This design was run with a modified .lib file in place of the original IHP SG13G2 PDK's. Gate delays, capacitances and power were changed (see the excerpt below), so these are not the results of the original IHP SG13G2. The PDK's .lef, .gds and wire RC files are unchanged.

**src/rtl/proc_microsequencer.sv**
```systemverilog
// Hardwired multi-cycle control unit for the two-bus, 16-register datapath.
// Walks fetch / PC increment / decode / execute / writeback and drives every
// datapath control line from the registered state (plus ire fields where a
// step addresses registers). Holds no datapath state of its own.
module proc_microsequencer #(
  parameter bit         AUTO_START  = 1'b0,
  parameter logic [3:0] HALT_OPCODE = 4'hF
) (
  input  logic        clock,
  input  logic        reset_n,
  input  logic        start,
  input  logic [15:0] ire,
  output logic [15:0] rd_r_a,
  output logic [15:0] rd_r_b,
  output logic [15:0] wr_r,
  output logic [15:0] wr_r_a_b,
  output logic [1:0]  rd_t_a,
  output logic [1:0]  rd_t_b,
  output logic        rd_pc,
  output logic        rd_di,
  output logic        rd_ao,
  output logic        rd_do,
  output logic        wr_t1,
  output logic        wr_t2,
  output logic        wr_t2_a_b,
  output logic        wr_pc,
  output logic        wr_pc_a_b,
  output logic        wr_ao,
  output logic        wr_ao_a_b,
  output logic        wr_di,
  output logic        wr_do,
  output logic        wr_irf,
  output logic        wr_ire,
  output logic [2:0]  alu_op,
  output logic [1:0]  k_val,
  output logic        ALU_in_2_sel,
  output logic        mem_we,
  output logic        busy,
  output logic        halted,
  output logic        illegal
);

  typedef enum logic [3:0] {
    S_IDLE, S_F_AO, S_F_IR, S_F_INC, S_F_PC, S_DEC,
    S_EX, S_WB, S_LA, S_LR, S_LW, S_SA, S_SW, S_J, S_ILL, S_HALT
  } state_e;

  state_e state_q, state_d;

  logic [3:0]  opc;
  logic [15:0] rd_oh, rs1_oh, rs2_oh;

  assign opc    = ire[15:12];
  assign rd_oh  = 16'h0001 << ire[11:8];
  assign rs1_oh = 16'h0001 << ire[7:4];
  assign rs2_oh = 16'h0001 << ire[3:0];

  // State register; reset lands in IDLE, which decodes to all-zero outputs.
  always_ff @(posedge clock) begin
    if (!reset_n) state_q <= S_IDLE;
    else          state_q <= state_d;
  end

  // Next-state: linear fetch, opcode branch in DEC, every instruction returns to F_AO.
  always_comb begin
    state_d = state_q;
    case (state_q)
      S_IDLE:  if (start || AUTO_START) state_d = S_F_AO;
      S_F_AO:  state_d = S_F_IR;
      S_F_IR:  state_d = S_F_INC;
      S_F_INC: state_d = S_F_PC;
      S_F_PC:  state_d = S_DEC;
      S_DEC: begin
        // Halt check first so HALT_OPCODE may shadow any other opcode.
        if (opc == HALT_OPCODE)  state_d = S_HALT;
        else if (opc <= 4'h9)    state_d = S_EX;
        else if (opc == 4'hA)    state_d = S_LA;
        else if (opc == 4'hB)    state_d = S_SA;
        else if (opc == 4'hC)    state_d = S_J;
        else                     state_d = S_ILL;
      end
      S_EX:    state_d = S_WB;
      S_LA:    state_d = S_LR;
      S_LR:    state_d = S_LW;
      S_SA:    state_d = S_SW;
      S_WB, S_LW, S_SW, S_J, S_ILL: state_d = S_F_AO;
      S_HALT:  state_d = S_HALT;
      default: state_d = S_IDLE;
    endcase
  end

  // Moore output decode; anything not named for a state stays 0.
  always_comb begin
    rd_r_a = '0; rd_r_b = '0; wr_r = '0; wr_r_a_b = '0;
    rd_t_a = '0; rd_t_b = '0;
    rd_pc = 1'b0; rd_di = 1'b0; rd_ao = 1'b0; rd_do = 1'b0;
    wr_t1 = 1'b0; wr_t2 = 1'b0; wr_t2_a_b = 1'b0;
    wr_pc = 1'b0; wr_pc_a_b = 1'b0; wr_ao = 1'b0; wr_ao_a_b = 1'b0;
    wr_di = 1'b0; wr_do = 1'b0; wr_irf = 1'b0; wr_ire = 1'b0;
    alu_op = 3'b000; k_val = 2'b00; ALU_in_2_sel = 1'b0; mem_we = 1'b0;
    busy    = (state_q != S_IDLE) && (state_q != S_HALT);
    halted  = (state_q == S_HALT);
    illegal = (state_q == S_ILL);
    case (state_q)
      S_F_AO: begin rd_pc = 1'b1; wr_ao = 1'b1; wr_ao_a_b = 1'b1; end
      S_F_IR: begin rd_ao = 1'b1; wr_irf = 1'b1; end
      S_F_INC: begin
        rd_pc = 1'b1; ALU_in_2_sel = 1'b1; k_val = 2'b01; wr_t1 = 1'b1;
      end
      S_F_PC: begin
        rd_t_a = 2'b01; wr_pc = 1'b1; wr_pc_a_b = 1'b1; wr_ire = 1'b1;
      end
      S_EX: begin
        rd_r_a = rs1_oh;
        wr_t1  = 1'b1;
        if (!opc[3]) begin
          rd_r_b = rs2_oh;
          alu_op = opc[2:0];
        end else begin
          // INC (8) adds +1, DEC (9) adds FFFF
          ALU_in_2_sel = 1'b1;
          k_val        = opc[0] ? 2'b10 : 2'b01;
        end
      end
      S_WB: begin rd_t_a = 2'b01; wr_r = rd_oh; wr_r_a_b = rd_oh; end
      S_LA: begin rd_r_a = rs1_oh; wr_ao = 1'b1; wr_ao_a_b = 1'b1; end
      S_LR: begin rd_ao = 1'b1; wr_di = 1'b1; end
      S_LW: begin rd_di = 1'b1; wr_r = rd_oh; end
      S_SA: begin
        rd_r_a = rs1_oh; wr_ao = 1'b1; wr_ao_a_b = 1'b1;
        rd_r_b = rs2_oh; wr_do = 1'b1;
      end
      S_SW: begin rd_do = 1'b1; mem_we = 1'b1; end
      S_J:  begin rd_r_a = rs1_oh; wr_pc = 1'b1; wr_pc_a_b = 1'b1; end
      default: ;
    endcase
  end

endmodule

```
**config.mk**
```make
export PLATFORM = ihp-sg13g2
export DESIGN_NAME = proc_microsequencer
export DESIGN_NICKNAME = d
export VERILOG_FILES = /design/src/rtl/proc_microsequencer.sv
export SDC_FILE = /design/constraint.sdc
export NUM_CORES = 1
export LEC_CHECK = 0
export BUFFER_PORTS_ARGS = -buffer_cell sg13g2_buf_2
export CAP_MARGIN = 20
export CORE_MARGIN = 17
export CORE_UTILIZATION = 44
export CTS_CLUSTER_DIAMETER = 60
export DETAILED_ROUTE_END_ITERATION = 8
export LIB_FILES = /design/modified/sg13g2_stdcell_typ_1p20V_25C.lib
export PLACE_DENSITY = 0.88
export SLEW_MARGIN = 20
export SYNTH_ARGS = -nofsm -noshare
export SYNTH_HDL_FRONTEND = slang
export SYNTH_SLANG_ARGS = --single-unit
```
**constraint.sdc**
```tcl
create_clock -name clock -period 2.26 [get_ports clock]
set_input_delay 0.226 -clock clock [delete_from_list [all_inputs] [get_ports clock]]
set_output_delay 0.226 -clock clock [all_outputs]
set_load 0.02 [all_outputs]
```
**ihp-sg13g2_excerpts/config.mk**
```make
# Some lines of ihp-sg13g2/config.mk
# The design's config.mk overrides what is set with ?=.
export DONT_USE_CELLS += \
sg13g2_lgcp_1 \
sg13g2_sighold \
sg13g2_slgcp_1 \
sg13g2_dfrbp_2
export IO_PLACER_V ?= Metal2
export IO_PLACER_H ?= Metal3
export CORE_MARGIN ?= 17.5
export PLACE_DENSITY ?= 0.65
export MIN_ROUTING_LAYER    ?= Metal2
export MAX_ROUTING_LAYER    ?= Metal5
```
**ihp-sg13g2_excerpts/tech.lef**
```lef
# Some lines of ihp-sg13g2/lef/sg13g2_tech.lef
LAYER Metal2
  TYPE ROUTING ;
  DIRECTION VERTICAL ;
  PITCH 0.48 ;
  WIDTH 0.20 ;
END Metal2
LAYER Metal3
  TYPE ROUTING ;
  DIRECTION HORIZONTAL ;
  PITCH 0.42 ;
  WIDTH 0.20 ;
END Metal3
LAYER Metal4
  TYPE ROUTING ;
  DIRECTION VERTICAL ;
  PITCH 0.48 ;
  WIDTH 0.20 ;
END Metal4
LAYER Metal5
  TYPE ROUTING ;
  DIRECTION HORIZONTAL ;
  PITCH 0.42 ;
  WIDTH 0.20 ;
END Metal5
# Some lines of ihp-sg13g2/lef/sg13g2_stdcell.lef
SITE CoreSite
  CLASS CORE ;
  SIZE 0.48 BY 3.78 ;
END CoreSite
```
**ihp-sg13g2_excerpts/setRC.tcl**
```tcl
# Some lines of ihp-sg13g2/setRC.tcl
# kohm/um and pF/um, for estimates until the routed wires are extracted.
set_layer_rc -layer Metal2 -resistance 2.53519E-03 -capacitance 1.69121E-04
set_layer_rc -layer Metal3 -resistance 1.54329E-03 -capacitance 1.82832E-04
set_layer_rc -layer Metal4 -resistance 6.31424E-04 -capacitance 1.66454E-04
set_layer_rc -layer Metal5 -resistance 6.84051E-04 -capacitance 8.57431E-05
set_wire_rc -signal -resistance 2.07259E-03 -capacitance 1.73072E-04
set_wire_rc -clock -resistance 2.48603E-03 -capacitance 1.44812E-04
```
**ihp-sg13g2_excerpts/modified/cells.lib**
```liberty
/* Modified .lib (not the original IHP SG13G2 values) */
/* Excerpt of the modified library that the flow read. It holds, for a selection of cell families,
   the type with the most total area after synthesis (run 1). Some cells of the worst setup path
   after layout (run 1) are included. Some of that path's arcs have their delay table, with only the
   index points near the path's slews and loads. The other tables are samples, cut to their first
   index points. Other cells, attributes and tables are omitted. */
/* /design/modified/sg13g2_stdcell_typ_1p20V_25C.lib (modified) */
library (sg13g2_stdcell_typ_1p20V_25C) {
  delay_model : table_lookup;
  capacitive_load_unit (1,pf);
  leakage_power_unit : "1pW";
  time_unit : "1ns";
  voltage_unit : "1V";
  nom_voltage : 1.2;
  power_lut_template (POWER_7x7ds1) {
    variable_1 : input_transition_time;
    variable_2 : total_output_net_capacitance;
  }
  lu_table_template (TIMING_DELAY_7x7ds1) {
    variable_1 : input_net_transition;
    variable_2 : total_output_net_capacitance;
  }
  power_lut_template (passive_POWER_7x1ds1) {
    variable_1 : input_transition_time;
  }
  cell (sg13g2_a21oi_1) {
    area : 9.072;
    cell_leakage_power : 68.6862;
    pin (Y) {
      direction : "output";
      function : "!((A1*A2)+B1)";
      timing () {
        related_pin : "A1";
        timing_sense : negative_unate;
        timing_type : combinational;
        cell_rise (TIMING_DELAY_7x7ds1) {
          index_1 ("0.0186, 0.0966");
          index_2 ("0.001, 0.0234");
          values ( \
            "0.0525394, 0.200147", \
            "0.0813655, 0.236501" \
          );
        }
      }
    }
    pin (A1) {
      direction : "input";
      capacitance : 0.00313448;
      rise_capacitance : 0.00310536;
      fall_capacitance : 0.0031636;
    }
    pin (A2) {
      direction : "input";
      capacitance : 0.00317147;
      rise_capacitance : 0.00321965;
      fall_capacitance : 0.00312329;
    }
    pin (B1) {
      direction : "input";
      capacitance : 0.00299342;
      rise_capacitance : 0.00306675;
      fall_capacitance : 0.0029201;
    }
  }
  cell (sg13g2_and2_1) {
    area : 9.072;
    cell_leakage_power : 137.61;
    pin (X) {
      direction : "output";
      function : "(A*B)";
      timing () {
        related_pin : "A";
        timing_sense : positive_unate;
        timing_type : combinational;
        cell_rise (TIMING_DELAY_7x7ds1) {
          index_1 ("0.0186, 0.0966, 0.174");
          index_2 ("0.001, 0.0234");
          values ( \
            "0.0735902, 0.149941", \
            "0.109321, 0.186752", \
            "0.132768, 0.211116" \
          );
        }
      }
    }
    pin (A) {
      direction : "input";
      capacitance : 0.0032799;
      rise_capacitance : 0.00328224;
      fall_capacitance : 0.00327755;
    }
    pin (B) {
      direction : "input";
      capacitance : 0.00327159;
      rise_capacitance : 0.00334045;
      fall_capacitance : 0.00320273;
    }
  }
  cell (sg13g2_buf_1) {
    area : 7.2576;
    cell_leakage_power : 114.73;
    pin (X) {
      direction : "output";
      function : "A";
    }
    pin (A) {
      direction : "input";
      capacitance : 0.00237656;
      rise_capacitance : 0.00240737;
      fall_capacitance : 0.00234575;
    }
  }
  cell (sg13g2_buf_2) {
    area : 9.072;
    pin (X) {
      direction : "output";
      function : "A";
      timing () {
        related_pin : "A";
        timing_sense : positive_unate;
        timing_type : combinational;
        cell_rise (TIMING_DELAY_7x7ds1) {
          index_1 ("0.0966, 0.174, 0.3294");
          index_2 ("0.001, 0.0468, 0.078");
          values ( \
            "0.123431, 0.217434, 0.275141", \
            "0.155408, 0.251366, 0.309161", \
            "0.201685, 0.303226, 0.36008" \
          );
        }
      }
    }
    pin (A) {
      direction : "input";
      capacitance : 0.00275022;
      rise_capacitance : 0.00279615;
      fall_capacitance : 0.0027043;
    }
  }
  cell (sg13g2_dfrbpq_1) {
    area : 48.9888;
    cell_leakage_power : 326.73;
    pin (Q) {
      direction : "output";
      function : "IQ";
      timing () {
        related_pin : "CLK";
        timing_sense : non_unate;
        timing_type : rising_edge;
        cell_fall (TIMING_DELAY_7x7ds1) {
          index_1 ("0.0186, 0.0966");
          index_2 ("0.001, 0.0234");
          values ( \
            "0.168171, 0.227939", \
            "0.209164, 0.26907" \
          );
        }
      }
    }
    pin (CLK) {
      direction : "input";
      capacitance : 0.00387755;
      rise_capacitance : 0.00415709;
      fall_capacitance : 0.00355142;
      internal_power () {
        rise_power (passive_POWER_7x1ds1) {
          index_1 ("0.0186, 0.0966");
          values ( \
            "0.0135876, 0.0131124" \
          );
        }
      }
    }
    pin (D) {
      direction : "input";
      capacitance : 0.00198747;
      rise_capacitance : 0.00197334;
      fall_capacitance : 0.00200161;
    }
    pin (RESET_B) {
      direction : "input";
      capacitance : 0.00712132;
      rise_capacitance : 0.00713523;
      fall_capacitance : 0.00710973;
    }
    ff (IQ,IQN) {
      clear : "RESET_B'";
      clocked_on : "CLK";
      next_state : "D";
    }
  }
  cell (sg13g2_inv_1) {
    area : 5.4432;
    cell_leakage_power : 38.432;
    pin (Y) {
      direction : "output";
      function : "!(A)";
      timing () {
        related_pin : "A";
        timing_sense : negative_unate;
        timing_type : combinational;
        cell_rise (TIMING_DELAY_7x7ds1) {
          index_1 ("0.0186, 0.0966");
          index_2 ("0.001, 0.0234, 0.039");
          values ( \
            "0.0236494, 0.0976314, 0.147358", \
            "0.0458084, 0.146486, 0.198193" \
          );
        }
      }
    }
    pin (A) {
      direction : "input";
      capacitance : 0.00263805;
      rise_capacitance : 0.00268566;
      fall_capacitance : 0.00259045;
    }
  }
  cell (sg13g2_mux2_1) {
    area : 18.144;
    cell_leakage_power : 172.437;
    pin (X) {
      direction : "output";
      function : "(!S*A0)+(S*A1)";
      timing () {
        related_pin : "A0";
        timing_sense : positive_unate;
        timing_type : combinational;
        cell_rise (TIMING_DELAY_7x7ds1) {
          index_1 ("0.0186, 0.0966, 0.174");
          index_2 ("0.001, 0.0234, 0.039");
          values ( \
            "0.142305, 0.26951, 0.349466", \
            "0.206274, 0.334077, 0.414208", \
            "0.249804, 0.379216, 0.459604" \
          );
        }
      }
    }
    pin (A0) {
      direction : "input";
      capacitance : 0.00255811;
      rise_capacitance : 0.00259717;
      fall_capacitance : 0.00251903;
    }
    pin (A1) {
      direction : "input";
      capacitance : 0.00265384;
      rise_capacitance : 0.00269275;
      fall_capacitance : 0.00261493;
    }
    pin (S) {
      direction : "input";
      capacitance : 0.00464629;
      rise_capacitance : 0.00468886;
      fall_capacitance : 0.00460371;
    }
  }
  cell (sg13g2_nand2b_1) {
    area : 9.072;
    cell_leakage_power : 93.8911;
    pin (Y) {
      direction : "output";
      function : "!(!A_N*B)";
      internal_power () {
        related_pin : "B";
        rise_power (POWER_7x7ds1) {
          index_1 ("0.0186, 0.0966");
          index_2 ("0.001, 0.0234, 0.039");
          values ( \
            "0.00226116, 0.00243062, 0.00240163", \
            "0.00210104, 0.00228464, 0.00231138" \
          );
        }
      }
    }
    pin (A_N) {
      direction : "input";
      capacitance : 0.00262335;
      rise_capacitance : 0.00265836;
      fall_capacitance : 0.00258834;
    }
    pin (B) {
      direction : "input";
      capacitance : 0.00353968;
      rise_capacitance : 0.00367814;
      fall_capacitance : 0.00340124;
    }
  }
  cell (sg13g2_nand4_1) {
    area : 10.8864;
    pin (Y) {
      direction : "output";
      function : "!(A*B*C*D)";
      timing () {
        related_pin : "D";
        timing_sense : negative_unate;
        timing_type : combinational;
        cell_fall (TIMING_DELAY_7x7ds1) {
          index_1 ("0.0966, 0.174, 0.3294, 0.6408");
          index_2 ("0.0234, 0.039");
          values ( \
            "0.38278, 0.545021", \
            "0.413736, 0.576687", \
            "0.4673, 0.634348", \
            "0.557538, 0.736033" \
          );
        }
      }
    }
    pin (A) {
      direction : "input";
      capacitance : 0.00335911;
      rise_capacitance : 0.00339589;
      fall_capacitance : 0.00332231;
    }
    pin (B) {
      direction : "input";
      capacitance : 0.0035221;
      rise_capacitance : 0.00363517;
      fall_capacitance : 0.00340902;
    }
    pin (C) {
      direction : "input";
      capacitance : 0.00354401;
      rise_capacitance : 0.00367195;
      fall_capacitance : 0.00341607;
    }
    pin (D) {
      direction : "input";
      capacitance : 0.00350923;
      rise_capacitance : 0.00365189;
      fall_capacitance : 0.00336658;
    }
  }
  cell (sg13g2_nor2_1) {
    area : 7.2576;
    cell_leakage_power : 43.1202;
    pin (Y) {
      direction : "output";
      function : "!(A+B)";
      internal_power () {
        related_pin : "B";
        rise_power (POWER_7x7ds1) {
          index_1 ("0.0186, 0.0966, 0.174");
          index_2 ("0.001, 0.0234, 0.039");
          values ( \
            "0.00291996, 0.00346611, 0.00346939", \
            "0.00281092, 0.003135, 0.00318143", \
            "0.00301235, 0.00310609, 0.00313098" \
          );
        }
      }
    }
    pin (A) {
      direction : "input";
      capacitance : 0.00386166;
      rise_capacitance : 0.00382547;
      fall_capacitance : 0.00389786;
    }
    pin (B) {
      direction : "input";
      capacitance : 0.00370721;
      rise_capacitance : 0.00380082;
      fall_capacitance : 0.00361358;
    }
  }
  cell (sg13g2_nor3_2) {
    area : 16.3296;
    pin (Y) {
      direction : "output";
      function : "!(A+B+C)";
      timing () {
        related_pin : "C";
        timing_sense : negative_unate;
        timing_type : combinational;
        cell_rise (TIMING_DELAY_7x7ds1) {
          index_1 ("0.174, 0.3294, 0.6408");
          index_2 ("0.001, 0.0468, 0.078");
          values ( \
            "0.126525, 0.473306, 0.681525", \
            "0.156116, 0.56294, 0.777476", \
            "0.198879, 0.709561, 0.953826" \
          );
        }
      }
    }
    pin (A) {
      direction : "input";
      capacitance : 0.00731481;
      rise_capacitance : 0.00723127;
      fall_capacitance : 0.00739835;
    }
    pin (B) {
      direction : "input";
      capacitance : 0.00730479;
      rise_capacitance : 0.00730269;
      fall_capacitance : 0.00730687;
    }
    pin (C) {
      direction : "input";
      capacitance : 0.00707625;
      rise_capacitance : 0.0072938;
      fall_capacitance : 0.00685869;
    }
  }
  cell (sg13g2_o21ai_1) {
    area : 9.072;
    cell_leakage_power : 73.4512;
    pin (Y) {
      direction : "output";
      function : "!((A1+A2)*B1)";
      timing () {
        related_pin : "A2";
        timing_sense : negative_unate;
        timing_type : combinational;
        cell_rise (TIMING_DELAY_7x7ds1) {
          index_1 ("0.0186, 0.0966");
          index_2 ("0.001, 0.0234");
          values ( \
            "0.057899, 0.2142", \
            "0.0870184, 0.249472" \
          );
        }
      }
    }
    pin (A1) {
      direction : "input";
      capacitance : 0.00316926;
      rise_capacitance : 0.00325633;
      fall_capacitance : 0.00308218;
    }
    pin (A2) {
      direction : "input";
      capacitance : 0.00314016;
      rise_capacitance : 0.00331589;
      fall_capacitance : 0.00296444;
    }
    pin (B1) {
      direction : "input";
      capacitance : 0.00301705;
      rise_capacitance : 0.00310164;
      fall_capacitance : 0.00293246;
    }
  }
  cell (sg13g2_or2_1) {
    area : 9.072;
    cell_leakage_power : 71.2349;
    pin (X) {
      direction : "output";
      function : "(A+B)";
      timing () {
        related_pin : "A";
        timing_sense : positive_unate;
        timing_type : combinational;
        cell_fall (TIMING_DELAY_7x7ds1) {
          index_1 ("0.0966, 0.174");
          index_2 ("0.001, 0.0234, 0.039");
          values ( \
            "0.192899, 0.296342, 0.353316", \
            "0.2253, 0.331402, 0.388814" \
          );
        }
      }
    }
    pin (A) {
      direction : "input";
      capacitance : 0.00266625;
      rise_capacitance : 0.00265604;
      fall_capacitance : 0.00267645;
    }
    pin (B) {
      direction : "input";
      capacitance : 0.00248089;
      rise_capacitance : 0.00253688;
      fall_capacitance : 0.00242489;
    }
  }
  cell (sg13g2_tiehi) {
    area : 7.2576;
    cell_leakage_power : 44.1302;
    pin (L_HI) {
      direction : "output";
      function : "1";
    }
  }
  cell (sg13g2_xor2_1) {
    area : 14.5152;
    cell_leakage_power : 162.639;
    pin (X) {
      direction : "output";
      function : "(A^B)";
      timing () {
        related_pin : "A";
        timing_sense : non_unate;
        timing_type : combinational;
        cell_rise (TIMING_DELAY_7x7ds1) {
          index_1 ("0.0186, 0.0966, 0.174");
          index_2 ("0.001, 0.0234");
          values ( \
            "0.062837, 0.204014", \
            "0.0934534, 0.239431", \
            "0.11219, 0.269244" \
          );
        }
      }
    }
    pin (A) {
      direction : "input";
      capacitance : 0.00718159;
      rise_capacitance : 0.00726706;
      fall_capacitance : 0.0070961;
    }
    pin (B) {
      direction : "input";
      capacitance : 0.00641951;
      rise_capacitance : 0.00652096;
      fall_capacitance : 0.00631806;
    }
  }
}
```
The following results are with the modified .lib, not the original.
* Word-level counts from Yosys, hierarchy flattened *
Index checks and enable logic that the tools add are counted.

word-level totals
  register bits after elaboration = 4
  latch bits = 0
  RAM bits = 0
  ROM bits = 0
  input bits = 19
  memories = 0

cells by class
  add/subtract/negate cells = 0
  $mul = 0
  divide/modulo/power cells = 0
  order comparisons = 1
  eq/ne operators = 21
  shift operators = 3
  muxes and demuxes = 31
  bitwise operators = 0
  reduce and logical (&&, ||, !) cells = 12

operators with widths
  cell                                               count
  two-way mux 16 bit                                 4
  == test 4 bit (second input constant)              12
  one-hot mux 4 bit (12 select lines)                1
  << shifter 1 x 4 -> 16 bit (first input constant)  3
  one-hot mux 16 bit (2 select lines)                1
  == test 4 x 3 -> 1 bit (second input constant)     4
  two-way mux 1 bit                                  13
  two-way mux 3 bit                                  4
  two-way mux 4 bit                                  3
  OR reduction 2 bit                                 6
  == test 4 x 2 -> 1 bit (second input constant)     2
  two-way mux 2 bit                                  3
  OR reduction 5 bit                                 1
  == test 4 x 1 -> 1 bit (second input constant)     1
  <= comparator 4 bit (second input constant)        1
  zero test 4 bit                                    1
  != test 4 bit (second input constant)              1
  one-hot mux 2 bit (2 select lines)                 1
  nonzero test 4 bit                                 1
  OR reduction 4 bit                                 1
  OR reduction 3 bit                                 1
  != test 2 bit (second input constant)              1
  one-hot mux 1 bit (2 select lines)                 1
  logical AND 1 bit                                  1

* Logic depth before layout (Yosys ltp) *
Gate-level depths: netlist (run 1).

  word-level depth = 7
  depth in mapped cells = 7

* Worst setup path before layout (run 1) *
Ideal clock, no wire load.

  path type = register to output
  start = reg state_q[0]
  end = out rd_r_a[1]
  arrival time = 1459 ps
  setup slack = 575 ps
  stages on the path, launching flop included = 7
  buffers on the path = 2
  cells stage by stage = dfrbpq_1 -> buf_4 -> nor2b_2 -> mux2_1 -> a22oi_1 -> buf_4 -> nor4_1

on the way
  cells in the longest elaborated chain, start to end = 3
  elaborated cells between the ends (all ways) = 6
  classes of those cells = 4 x eq/ne; 1 x mux; 1 x reduce/logical

ends and longest elaborated chain
  what                                                            line  text
  start, declared                                                 48    state_e state_q, state_d;
  start signal, assigned                                          61    else state_q <= state_d;
  == test 4 x 3 -> 1 bit / == test 4 bit (equally long branches)  104   case (state_q)
  OR reduction 4 bit (no line) *                                  n/a
  two-way mux 16 bit *                                            104
  end, declared                                                   13    output logic [15:0] rd_r_a,

Mark *: on every way between the ends. The rest lies on a longest branch, timed or not.

* Worst setup path after layout (run 1) *
  start = reg state_q[0]
  end = out rd_r_b[1]

on the way
  cells in the longest elaborated chain, start to end = 2
  elaborated cells between the ends (all ways) = 3
  classes of those cells = 2 x eq/ne; 1 x mux

ends and longest elaborated chain
  what                                                            line  text
  == test 4 bit / == test 4 x 3 -> 1 bit (equally long branches)  104
  one-hot mux 16 bit (2 select lines) *                           104
  end, declared                                                   14    output logic [15:0] rd_r_b,

Marked as above.

* Cells and area after synthesis (run 1), for the excerpt's cell types *
instances and area
  cell                           count  total area (µm²)
  nor2_1                         59     428.2
  dfrbpq_1                       4      196.0
  nand2b_1                       14     127.0
  buf_1                          12     87.1
  a21oi_1                        9      81.6
  o21ai_1                        7      63.5
  and2_1                         4      36.3
  nand4_1                        3      32.7
  nor3_2                         2      32.7
  xor2_1                         2      29.0
  or2_1                          3      27.2
  inv_1                          4      21.8
  buf_2                          2      18.1
  mux2_1                         1      18.1
  tiehi                          1      7.3
  types not in the excerpt (13)  73     714.8
  total                          200    1921.4

* Slew, load and delay along the final worst setup path (run 1) *
Extracted parasitics: loads include the wires, and delays are computed at the effective capacitance, not at the whole load.

start of the path
  path type = register to output
  clock arrival at the launching flip-flop = 0.1873 ns

arcs
  cell      pins      transitions   input wire delay (ns)  input slew (ns)  fanout  load capacitance (pF)  arc delay (ns)
  dfrbpq_1  CLK to Q  rise to fall  0.0000                 0.0439           5       0.0215                 0.2361
  buf_1     A to X    fall to fall  0.0000                 0.0801           7       0.0278                 0.1911
  or2_1     A to X    fall to fall  0.0001                 0.1218           1       0.0034                 0.2148
  o21ai_1   A2 to Y   fall to rise  0.0000                 0.0476           4       0.0178                 0.1876
  nand4_1   D to Y    rise to fall  0.0001                 0.2137           4       0.0255                 0.4493
  nor3_2    C to Y    fall to rise  0.0002                 0.4056           1       0.0037                 0.1920
  buf_2     A to X    rise to rise  0.0000                 0.1704           1       0.0239                 0.2017

end of the path
  arrival time = 1.8606 ns
  required time = 2.0340 ns
  setup slack = 0.1734 ns

The following results are with the modified .lib, not the original.
==> flow_summary.json, run 1 <==
{
  "die_w_um": 100,
  "syn2layout_area_growth_pct": 49.4,
  "rrSetupSlack_ps": 670,
  "rsz0062_at_grt": "no",
  "start_util": 0.483,
  "reg2reg_depth": 6,
  "hp-class": "input port to register",
  "worstPathRequired_ps": 2030,
  "via_per_inst": 5.37,
  "max-cap-violations": 0,
  "avgSynthCellArea_um2": 9.61,
  "cpMaxStageDelayCell": "nand4_1",
  "critical_path_class": "register to output pin",
  "hold_depth": 3,
  "nWellTaps": 0,
  "grt_pass1_vias": 1612,
  "dp.cells": 307,
  "ant_nets": 0,
  "clk_path_buf_depth": 2,
  "drtPass1Iterations": 4,
  "largest_reg_flops": 4,
  "fp.coreArea_um2": 3980,
  "clock_skew_ps": 3.05,
  "dr_total_vias": 1670,
  "drc": 0,
  "synth.area.top_cells": "nor2_1 22%, dfrbpq_1 10%, nor3_1 9.4%, nand2b_1 6.6%, nand2_1 6.0%",
  "cts_root_buf": "buf_2",
  "cp-start-kind": "register",
  "whs_endpoint": "state_q[0]",
  "syn_inst": 200,
  "grt_max_degree": 9,
  "syn-cell-area_um2": 1920,
  "htree_levels": 1,
  "metal4WireLength_um": 169,
  "design.die.area_um2": 10000,
  "worstHoldStart": "reset_n",
  "setup_violations": 0,
  "cts_tree": "done",
  "nNetsFinal": 332,
  "layout-drive-gt1-share": 0.370,
  "synth_top_area_cell": "nor2_1",
  "synth-simple-area-share": 0.659,
  "path_delay_family": "simple AND/OR/NAND/NOR gates",
  "drt-initial-drc-count": 91,
  "cp.arrival_ps": 1860,
  "largest-register": "state_q",
  "fin_crit_sh": 0.923,
  "synth_comb_area_leader": "simple AND/OR/NAND/NOR gates",
  "wl_per_cell_um": 21.8,
  "finalCriticalPeriod_ps": 2090,
  "die_y_um": 100,
  "hold_slack_ps": 329,
  "ys_types": 28,
  "cts_buffers": 3,
  "slew_headroom": 0.838,
  "path_cells": "buf_1, or2_1, o21ai_1, nand4_1, nor3_2, buf_2",
  "slew_violations": 0,
  "power.density_nw_per_um2": 125,
  "status": "complete, no violations",
  "drt-total-wl_um": 6780,
  "hold_viol": 0,
  "muxShareOfSynthArea": 0.00944,
  "grt_use_total": 0.0885,
  "drt-metal2-wl_um": 3300,
  "yosysSeqAreaShare": 0.102,
  "synth_xor_area_frac": 0.0151,
  "antenna_found_initial": 0,
  "cp-startpoint": "state_q[0]",
  "cp-end-kind": "output pin",
  "grt_pass1_wl_um": 9970,
  "n_fill_cell": 239,
  "clock_latency_ps": 190,
  "clock_sinks": 4,
  "netlist.area_leader.share": 0.223,
  "r2r_start": "state_q[0]",
  "synth_compound_area_frac": 0.0934,
  "tightest_slew_ps": 406,
  "fmax_mhz": 479,
  "ys_seq_elements": 4,
  "metal3_length_um": 3280,
  "drv_fanout": 0,
  "rows": 16,
  "hpwl_um": 5830,
  "p_leak_uw": 0.0655,
  "clkSlewWorstSetupHoldPaths_ps": 40,
  "ir_drop_v": 0.00236,
  "overflow": 0,
  "hold_buffers": 0,
  "reg.largest.list": "state_q (4)",
  "regArea_um2": 196,
  "critPathMaxStageDelay_ps": 450,
  "reg2reg_to": "state_q[1]",
  "final-instance-count-excl-fill": 311,
  "diodes": 0,
  "multi_input_area_um2": 1490,
  "io_buffers": 106,
  "path_max_fanout": 7,
  "yosys_warnings": 1,
  "cp_num_buf_inv": 2,
  "setup_tns_ps": 0,
  "ios": 112,
  "gp_congestion": 0.554
}
==> cell usage after synthesis (all sizes together) <==
cell type / n
tielo: 1
nor2: 59
nand3b: 2
a21o: 1
nor3: 22
nand2: 16
buf: 19
mux2: 1
and2: 4
inv: 4
nand4: 3
dfrbpq: 4
nor4: 8
nand3: 8
a22oi: 2
tiehi: 1
nor2b: 9
a21oi: 9
xor2: 2
o21ai: 7
or2: 3
nand2b: 15
==> metal layers <==
metal	global-route usage	share of wire
Metal2	0.217	0.49
Metal3	0.145	0.48
Metal4	0	0.025
Metal5	0	0.0049
==> how the worst max path moves through the flow <==
stage	slack (ps)	cells past startpoint	end
after floorplan	570	6	rd_r_a[1]
after global placement	420	6	wr_r[15]
after detailed placement	410	6	rd_r_a[4]
after CTS	180	6	rd_r_a[4]
after global routing	10	5	wr_r_a_b[11]
final	170	6	rd_r_b[1]
==> layout by cell type (no fill, tap or decap), drive strengths merged <==
master | netlist | final
buf | 19 | 123
nor2 | 59 | 59
nor3 | 22 | 22
nand2 | 16 | 16
nand2b | 15 | 15
a21oi | 9 | 9
nor2b | 9 | 9
nor4 | 8 | 8
nand3 | 8 | 8
o21ai | 7 | 7
tielo | 1 | 5
inv | 4 | 4
and2 | 4 | 4
dfrbpq | 4 | 4
tiehi | 1 | 4
or2 | 3 | 3
nand4 | 3 | 3
a22oi | 2 | 2
nand3b | 2 | 2
xor2 | 2 | 2
mux2 | 1 | 1
a21o | 1 | 1
==> cells by family after synthesis <==
kind of cell | after synthesis
AOI/OAI and AO/OA | 19
xor gates and xnor gates | 2
buffers and inverters | 23
DFF | 4
muxes | 1
other | 2
and+or+nand+nor | 149
==> through the flow <==
| step | util | setup slack (ps) | total power (uW) | cell area, um^2 |
|---|---|---|---|---|
| 6_report | 0.722 | 173 | 358 | 2870 |
| 5_1_grt | 0.722 | 12.7 | 380 | 2870 |
| 4_1_cts | 0.719 | 179 | 358 | 2860 |
| 3_5_place_dp | 0.712 | 406 | 294 | 2830 |
| 3_3_place_gp | 0.712 | 423 | 292 | 2830 |
| 2_1_floorplan | - | 575 | 238 | 1970 |
==> timing repair <==
action                     CTS  global route
gates resized for setup      0             1
setup endpoints to repair    0             3
setup buffers                0             1
==> cell type report <==
cell class	count	area share
tie	9	0.0228
clock buffer	3	0.00948
timing repair buffer	120	0.372
sequential	4	0.0683
multi-input combinational	171	0.520
inverter	4	0.00759
==> power breakdown <==
group | internal (uW) | switching [uW]
registers | 126 | 3.74
clock network | 42.5 | 20.7
logic | 70.9 | 94.1
total | 239 | 119
==> tightest hold or removal path, delay by kind of cell <==
kind                   cells  cell delay [ps]
AO/OA/AOI/OAI              1               60
buffers and inverters      1               70
AND/OR/NAND/NOR            1              110
No activity file was read; power rests on OpenSTA's default activity.
==> run 2, diff against run 1 <==
--- a/config.mk
+++ b/config.mk
@@ -5,14 +5,14 @@
 export SDC_FILE = /design/constraint.sdc
 export NUM_CORES = 1
 export LEC_CHECK = 0
-export BUFFER_PORTS_ARGS = -buffer_cell sg13g2_buf_2
+export ABC_AREA = 1
 export CAP_MARGIN = 20
 export CORE_MARGIN = 17
-export CORE_UTILIZATION = 44
+export CORE_UTILIZATION = 50
 export CTS_CLUSTER_DIAMETER = 60
 export DETAILED_ROUTE_END_ITERATION = 8
+export DONT_BUFFER_PORTS = 1
 export LIB_FILES = /design/modified/sg13g2_stdcell_typ_1p20V_25C.lib
-export PLACE_DENSITY = 0.88
 export SLEW_MARGIN = 20
 export SYNTH_ARGS = -nofsm -noshare
 export SYNTH_HDL_FRONTEND = slang
The following results are with the modified .lib, not the original.
==> run 2 against run 1 <==
  * Sequential cell count stayed put
  * Combinational power is 43% lower
  * Setup slack better by 130 ps
  * Worst hold slack worse by 190 ps
  * Clock power hardly changed
  * Cell area is 31% lower
  * Sequential share of layout area is 3.0 points higher
  * Non-clock buffer count is 113 lower
  * Global-route usage is 1.3 points lower
  * First-iteration DRC count is 2.2% higher
==> flow_summary.json, run 2 <==
{
  "dp.cells": 230,
  "max-cap-violations": 0,
  "synth_compound_area_frac": 0.0947,
  "p_int_uw": 194,
  "cts_root_buf": "buf_2",
  "htree_levels": 1,
  "drv_fanout": 0,
  "slew_violations": 0,
  "fp.coreArea_um2": 3860,
  "die_w_um": 98.3,
  "ir_drop_v": 0.00208,
  "rows": 16,
  "power_frac_clock": 0.216,
  "drc": 0,
  "cp-end-kind": "output pin",
  "yosysSeqAreaShare": 0.0947,
  "die_y_um": 98.3,
  "via_per_inst": 5.64,
  "fmax_mhz": 512,
  "p_leak_uw": 0.0863,
  "synth.area.top_cells": "nor2_1 16%, nand2_1 13%, inv_1 13%, dfrbpq_1 9.5%, nor3_1 8.8%",
  "syn_inst": 236,
  "largest_reg_flops": 4,
  "grt_pass1_vias": 1224,
  "grt_pass1_wl_um": 8070,
  "clkSlewWorstSetupHoldPaths_ps": 50,
  "nWellTaps": 0,
  "nNetsFinal": 254,
  "synth-simple-area-share": 0.559,
  "cp-start-kind": "register",
  "fin_crit_sh": 0.864,
  "power.density_nw_per_um2": 147,
  "grt_use_total": 0.0750,
  "ys.flop_type": "dfrbpq_1",
  "syn-cell-area_um2": 2070,
  "io_buffers": 0,
  "hpwl_um": 4810,
  "post-cts-setup-buffers": 0,
  "swShare": 0.335,
  "ant_nets": 0,
  "overflow": 0,
  "reg.largest.list": "state_q (4)",
  "final_common_cell": "inv_1",
  "grt_max_degree": 10,
  "combinationalPowerShare": 0.323,
  "post_cts_resized": 0,
  "slew_headroom": 0.767,
  "hold_viol": 0,
  "gp_congestion": 0.498,
  "hold_buffers": 0,
  "final_cell_mix": "49 x inv_1, 46 x nor2_1, 38 x nand2_1",
  "netlist.area_leader.share": 0.161,
  "clk_path_buf_depth": 2,
  "worstPathRequired_ps": 2030,
  "r2r_start": "state_q[3]",
  "p_sw_uw": 97.7,
  "synth_common_cells": "49 x inv_1, 46 x nor2_1, 38 x nand2_1, 20 x nor3_1, 16 x nand4_1",
  "clock_latency_ps": 190,
  "wl_per_cell_um": 23.2,
  "dr_total_vias": 1315,
  "ios": 112,
  "synth_comb_area_leader": "simple AND/OR/NAND/NOR gates",
  "cts_buffers": 3,
  "status": "complete, no violations",
  "tightest_slew_ps": 584,
  "setup_tns_ps": 0,
  "ys_seq_elements": 4,
  "seqPwrFrac": 0.461,
  "setup_violations": 0,
  "cts_tree": "done",
  "clock_sinks": 4,
  "final-instance-count-excl-fill": 233,
  "avgSynthCellArea_um2": 8.76,
  "rsz0062_at_grt": "no",
  "diodes": 0,
  "path_max_fanout": 8,
  "drt-initial-drc-count": 93,
  "muxShareOfSynthArea": 0,
  "antenna_found_initial": 0,
  "cp-startpoint": "state_q[3]",
  "largest-register": "state_q",
  "worstHoldStart": "reset_n",
  "synth_most_common_cell": "inv_1",
  "critical_path_class": "register to output pin",
  "finalCriticalPeriod_ps": 1950,
  "start_util": 0.536,
  "layout-drive-gt1-share": 0.0773,
  "syn2layout_area_growth_pct": -3.77,
  "synth_xor_area_frac": 0,
  "ys_types": 24,
  "drtPass1Iterations": 4,
  "design.die.area_um2": 9670,
  "cp.arrival_ps": 1730,
  "drt-total-wl_um": 5400,
  "synth_top_area_cell": "nor2_1",
  "yosys_warnings": 1,
  "hp-class": "input port to register",
  "clock_skew_ps": 1.15
}
-- run 2: worst paths after layout --
check                to  slack [ps]  cells after the start
max          rd_r_a[10]         310                      6
min          state_q[0]         140                      2
max reg2reg  state_q[1]         910                      4
min reg2reg  state_q[0]         480                      2
-- run 2: per-stage QoR --
step	worst slack [ps]	total power, uW	util	area, um^2	hold WS (ps)
floorplan	698	228	-	2120	322
CTS	331	293	0.516	1990	132
global route	134	308	0.516	1990	152
detailed placement	552	230	0.508	1960	338
finish	307	292	0.516	1990	137
global placement	574	229	0.508	1960	330
-- run 2: metal layers --
layer / up-vias / track usage / wire, um
Metal1: 707 / - / -
Metal2: 586 / 0.206 / 3040
Metal3: 22 / 0.107 / 2230
Metal4: 0 / 0 / 131
Metal5: - / 0 / 0
-- run 2: cell type report --
cell class	count	area (um^2)
clock buffer	3	27.2
fill	251	1870
tie	9	65.3
inverter	52	299
sequential	4	196
multi-input combinational	158	1350
timing repair buffer	7	50.8
-- run 2: power by group through the flow --
stage / combinational (uW) / sequential, uW / clock [uW]
3_5_place_dp: 93.8 / 136 / 0
6_report: 94.2 / 135 / 63.1
2_1_floorplan: 93.1 / 135 / 0
5_1_grt: 105 / 135 / 67.6
4_1_cts: 93.9 / 134 / 64.6
3_3_place_gp: 93.6 / 136 / 0
-- run 2: kinds of logic after synthesis --
group,after synthesis
and+or+nand+nor,138
DFF,4
AOI/OAI and AO/OA,20
other,2
buffers and inverters,72
-- run 2: worst max-delay path, cell delays in order (launching register included) --
cell and delay, ps:
dfrbpq_1 270, nand2_1 220, inv_1 80, nand2_1 100
o21ai_1 90, o21ai_1 230, nor3_1 550
